==> config.mk <==
export PLATFORM = ihp-sg13g2
export DESIGN_NAME = packed_word_serializer
export DESIGN_NICKNAME = d
export VERILOG_FILES = /design/src/rtl/packed_word_serializer.sv
export SDC_FILE = /design/constraint.sdc
export NUM_CORES = 1
export LEC_CHECK = 0
export ABC_AREA = 1
export BUFFER_PORTS_ARGS = -buffer_cell sg13g2_buf_2
export CAP_MARGIN = 20
export CELL_PAD_IN_SITES_DETAIL_PLACEMENT = 0
export CELL_PAD_IN_SITES_GLOBAL_PLACEMENT = 2
export CORE_ASPECT_RATIO = 0.6
export CORE_UTILIZATION = 35
export CTS_BUF_LIST = sg13g2_buf_4 sg13g2_buf_8 sg13g2_buf_16
export CTS_CLUSTER_DIAMETER = 60
export DETAILED_ROUTE_END_ITERATION = 8
export PLACE_DENSITY = 0.84
export SETUP_SLACK_MARGIN = 0.15
export SLEW_MARGIN = 5
export SYNTH_ARGS = -nofsm -noshare
export SYNTH_HDL_FRONTEND = slang
export SYNTH_SLANG_ARGS = --single-unit
export TNS_END_PERCENT = 100
==> constraint.sdc <==
create_clock -name clock -period 1.4 [get_ports clock]
set_input_delay 0.21 -clock clock [delete_from_list [all_inputs] [get_ports clock]]
set_output_delay 0.21 -clock clock [all_outputs]
set_load 0.02 [all_outputs]
==> src/rtl/packed_word_serializer.sv <==
// Splits a packed word into LSB-first BEAT_W beats. Beat 0 is valid 1 cycle after accept.
// A stalled beat holds all outputs. A new word is accepted only in IDLE or on the last-beat handshake.
module packed_word_serializer #(
    parameter  int IN_W   = 126,
    parameter  int BEAT_W = 32,
    localparam int NBEATS = (IN_W + BEAT_W - 1) / BEAT_W,
    localparam int IDX_W  = (NBEATS > 1) ? $clog2(NBEATS) : 1
) (
    input  logic              clock,
    input  logic              reset,
    input  logic              in_valid,
    output logic              in_ready,
    input  logic [IN_W-1:0]   in_data,
    output logic              out_valid,
    input  logic              out_ready,
    output logic [BEAT_W-1:0] out_data,
    output logic              out_last,
    output logic [IDX_W-1:0]  out_idx
);

    localparam int SH_W = NBEATS * BEAT_W;
    localparam logic [IDX_W-1:0] IDX_ONE  = IDX_W'(1);
    localparam logic [IDX_W-1:0] LAST_IDX = IDX_W'(NBEATS - 1);

    typedef enum logic {IDLE, SEND} state_t;

    state_t            state_q;
    logic [SH_W-1:0]   sh_q;
    logic [BEAT_W-1:0] out_data_q;
    logic [IDX_W-1:0]  out_idx_q;
    logic              out_valid_q;
    logic              out_last_q;

    logic [SH_W-1:0]   in_ext;
    logic [IDX_W-1:0]  idx_nxt;
    logic              beat_xfer;
    logic              accept;

    // Padding above IN_W is forced to zero so the last beat is clean.
    always_comb begin
        in_ext             = '0;
        in_ext[IN_W-1:0]   = in_data;
        idx_nxt            = out_idx_q + IDX_ONE;
    end

    assign beat_xfer = out_valid_q && out_ready;
    assign in_ready  = !reset && ((state_q == IDLE) || (beat_xfer && out_last_q));
    assign accept    = in_valid && in_ready;

    always_ff @(posedge clock) begin
        if (reset) begin
            state_q     <= IDLE;
            sh_q        <= '0;
            out_data_q  <= '0;
            out_idx_q   <= '0;
            out_valid_q <= 1'b0;
            out_last_q  <= 1'b0;
        end else if (accept) begin
            // sh_q keeps only the beats not yet presented on out_data.
            state_q     <= SEND;
            sh_q        <= in_ext >> BEAT_W;
            out_data_q  <= in_ext[BEAT_W-1:0];
            out_idx_q   <= '0;
            out_valid_q <= 1'b1;
            out_last_q  <= (NBEATS == 1);
        end else if (beat_xfer) begin
            if (out_last_q) begin
                state_q     <= IDLE;
                out_idx_q   <= '0;
                out_valid_q <= 1'b0;
                out_last_q  <= 1'b0;
            end else begin
                sh_q        <= sh_q >> BEAT_W;
                out_data_q  <= sh_q[BEAT_W-1:0];
                out_idx_q   <= idx_nxt;
                out_last_q  <= (idx_nxt == LAST_IDX);
            end
        end
    end

    assign out_valid = out_valid_q;
    assign out_data  = out_data_q;
    assign out_last  = out_last_q;
    assign out_idx   = out_idx_q;

endmodule

==> impl_metrics.py <==
metrics = {
    "run_status": {
        "status": "finished, violations left",
        "failed_checks": "max-fanout violations",
    },
    "global_routing": {
        "grt_max_degree": 17,
        "grt_first_pass_wirelength_mm": 52.0,
        "grt_pass1_vias": 8099,
        "track_usage_pct": 7.91,
        "overflow": 0,
        "antenna_found_initial": 0,
    },
    "timing": {
        "setup_viol": 0,
        "period_needed_ns": 1.17,
        "worst_pin_slew_ns": 0.216,
        "grt_setup_unrepaired": "yes",
        "fin_worst_skew_ns": 0.00695,
        "finalSetupTns_ns": 0,
        "slew_headroom_pct": 91.4,
        "drv_fanout": 1,
        "final_hold_viol_count": 0,
        "fin_ws_ns": 0.230,
        "min_period_over_period_pct": 83.6,
        "timing.fmax_ghz": 0.854,
        "finalMaxSlewViolations": 0,
    },
    "clock_tree": {
        "h-tree-depth": 5,
        "clk_latency_ns": 0.37,
        "clk_path_buf_depth": 3,
        "clkTransAtPathRegs_ns": 0.03,
        "clock_sinks": 130,
        "tritoncts": "built",
        "numCtsBuffers": 49,
        "cts-root-buf": "buf_8",
    },
    "route": {
        "drc": 0,
        "drtPass1Iterations": 4,
        "wl_metal4_um": 233,
        "drt-metal2-wl_mm": 18.4,
        "totalWireLength_mm": 32.5,
        "ant_nets": 0,
        "routedWlPerCell_um": 22.9,
        "dr_wl_metal3_mm": 13.9,
        "drtIter0Drc": 346,
        "vias": 7379,
        "vias_per_cell": 5.21,
    },
    "power": {
        "p_seq_share_pct": 48.2,
        "p_clk_share_pct": 43.1,
        "vdd_drop_max_mv": 25.4,
        "p_per_area_nw_per_um2": 615,
        "sw_frac_of_total_pct": 18.6,
        "p_sw_mw": 2.09,
        "cellLeakagePower_nw": 1360,
        "internal-power_mw": 9.11,
        "combinationalPowerShare_pct": 8.7,
    },
    "floorplanning": {
        "rows": 40,
        "core_um2": 38700,
        "n_tap_cell": 0,
        "die_w_um": 291,
        "initial_utilization_pct": 35.7,
        "dieHeight_um": 189,
        "io_pins": 167,
        "dieArea_um2": 55000,
    },
    "worst_setup_path": {
        "slowest_delay_ns": 0.20,
        "crit_cells": 9,
        "crit_path_end_kind": "register",
        "r2r_cells": 9,
        "crit_fanout": 8,
        "cp.arrival_ns": 1.40,
        "critPathLaunchType": "register",
        "crit_family": "buffers and inverters",
        "crit_required_ns": 1.63,
        "cpMaxStageDelayCell": "dfrbpq_2",
        "path_buf_inv": 3,
        "critPathKind": "reg2reg",
        "cp_cell_sequence": "nand2_2, nand2_2, nand3_1, buf_4, buf_2, buf_2, nand2_1, nand2_1, a21oi_1",
    },
    "place": {
        "post-place-cells": 1362,
        "detailed_place_hpwl_mm": 26.0,
        "gp_congestion": 0.526,
        "port-buffer-count": 166,
        "dpl-instance-area_um2": 16500,
        "place_ws_ns": 0.0177,
    },
    "hold_path": {
        "holdPathStages": 3,
        "min_path_type": "in2reg",
    },
    "layout": {
        "final_nets": 1547,
        "utilization_pct": 47.0,
        "layout-drive-gt1-share_pct": 20.5,
        "syn_to_final_growth_pct": 31.7,
        "fillers": 2452,
        "antenna_cells": 0,
        "final_cell_area_um2": 18200,
        "mostFrequentLayoutCell": "nand2_1",
        "stdcell_count": 1417,
        "final_cell_mix": "nand2_1 (314), buf_2 (207), tiehi (130)",
    },
    "logic_synthesis": {
        "syn-mean-instance-area_um2": 13.7,
        "yosys_warnings": 1,
        "synthesis.instances": 1007,
        "synth_top_area_share_pct": 46.1,
        "postSynthRegisterBits": 130,
        "ys_seq_area_share_pct": 46.1,
        "synth.distinct_cells": 21,
        "syn_area_um2": 13800,
        "synth_largest_area_cell": "dfrbpq_1",
        "synthTopCellsByArea": "dfrbpq_1 (46%), nand2_1 (17%), a21oi_1 (8.5%)",
    },
    "job": {
        "max_cap_violations": 0,
    },
}
==> cells by family (layout without fill, tap and decap cells) <==
logic type	after synthesis	count (layout)	synth area share, %
simple gates	545	545	32.9
buf+inv	199	480	12.2
compound gates	132	132	8.68
flops	130	130	46.1
other cells	1	130	0.0526
==> final timing paths <==
check / slack, ns / start / to
worst max register to register: 0.23 / out_last$_SDFFE_PP0P_ / out_data[31]$_SDFFE_PP0P_
worst min-delay path: 0.02 / in_data[119] / sh_q[87]$_SDFFE_PP0P_
worst min register to register: 0.30 / sh_q[77]$_SDFFE_PP0P_ / sh_q[77]$_SDFFE_PP0P_
worst max-delay path: 0.23 / out_last$_SDFFE_PP0P_ / out_data[31]$_SDFFE_PP0P_
==> metrics by stage <==
step / total power, mW / hold WS, ns
after floorplan: 6.01 / 0.283
after global placement: 6.38 / 0.296
after detailed placement: 6.38 / 0.298
after CTS: 11.2 / 0.000222
after global routing: 11.6 / 0.00226
final: 11.2 / 0.0240
==> worst min-delay path: cells and delay by family <==
| family | cells | cell delay (ns) |
|---|---|---|
| buf+inv | 1 | 0.06 |
| compound gates | 1 | 0.05 |
| simple gates | 1 | 0.03 |
==> routing by layer <==
layer   up-vias  part of all wire (%)  track usage (%)
Metal4        0                  0.72                0
Metal2     3201                    57             19.8
Metal5        -                     0                0
Metal3       55                    43             12.6
Metal1     4123                     -                -
==> area by class of cell <==
type / count / area [um^2] / share of cell area (%)
Tie cell: 130 / 943 / 5.19
Sequential cell: 130 / 6370 / 35.0
Clock buffer: 49 / 1500 / 8.27
Multi-Input combinational cell: 677 / 5750 / 31.6
Clock inverter: 2 / 10.9 / 0.0598
Inverter: 99 / 548 / 3.01
Timing Repair Buffer: 330 / 3060 / 16.8
==> power by group through the flow <==
stage / clock network, mW / registers [mW] / logic (mW)
floorplan: 0 / 5.45 / 0.562
finish: 4.82 / 5.40 / 0.972
global placement: 0 / 5.44 / 0.943
global route: 5.09 / 5.41 / 1.10
detailed placement: 0 / 5.44 / 0.947
CTS: 4.89 / 5.40 / 0.959
==> state kept, by name (all words and copies together) (netlist names) <==
signal and flops:
out_idx 2, out_valid 1, sh_q 94, out_last 1, out_data 32
==> synth_stat cells <==
master and n:
inv_1 96, nor2_1 4, dfrbpq_1 130, and2_1 1, tiehi 1, nor2_2 1, a22oi_1 1, o21ai_1 2
nand3_1 127, nand4_1 94, nand2_2 3, buf_16 1, buf_2 40, a21oi_1 129, buf_1 30, nand2_1 314
buf_4 19, inv_4 1, inv_2 2, nand3b_1 1, buf_8 10
==> timing repair <==
action                                  CTS  global route
endpoints found under the setup margin   10           102
setup buffers                             0             1
pin swaps                                 0             1
hold buffers                              3             0
resized for setup                         4            40
endpoints found under the hold margin     3             0
Note: power is estimated with default switching activity, not from simulation.
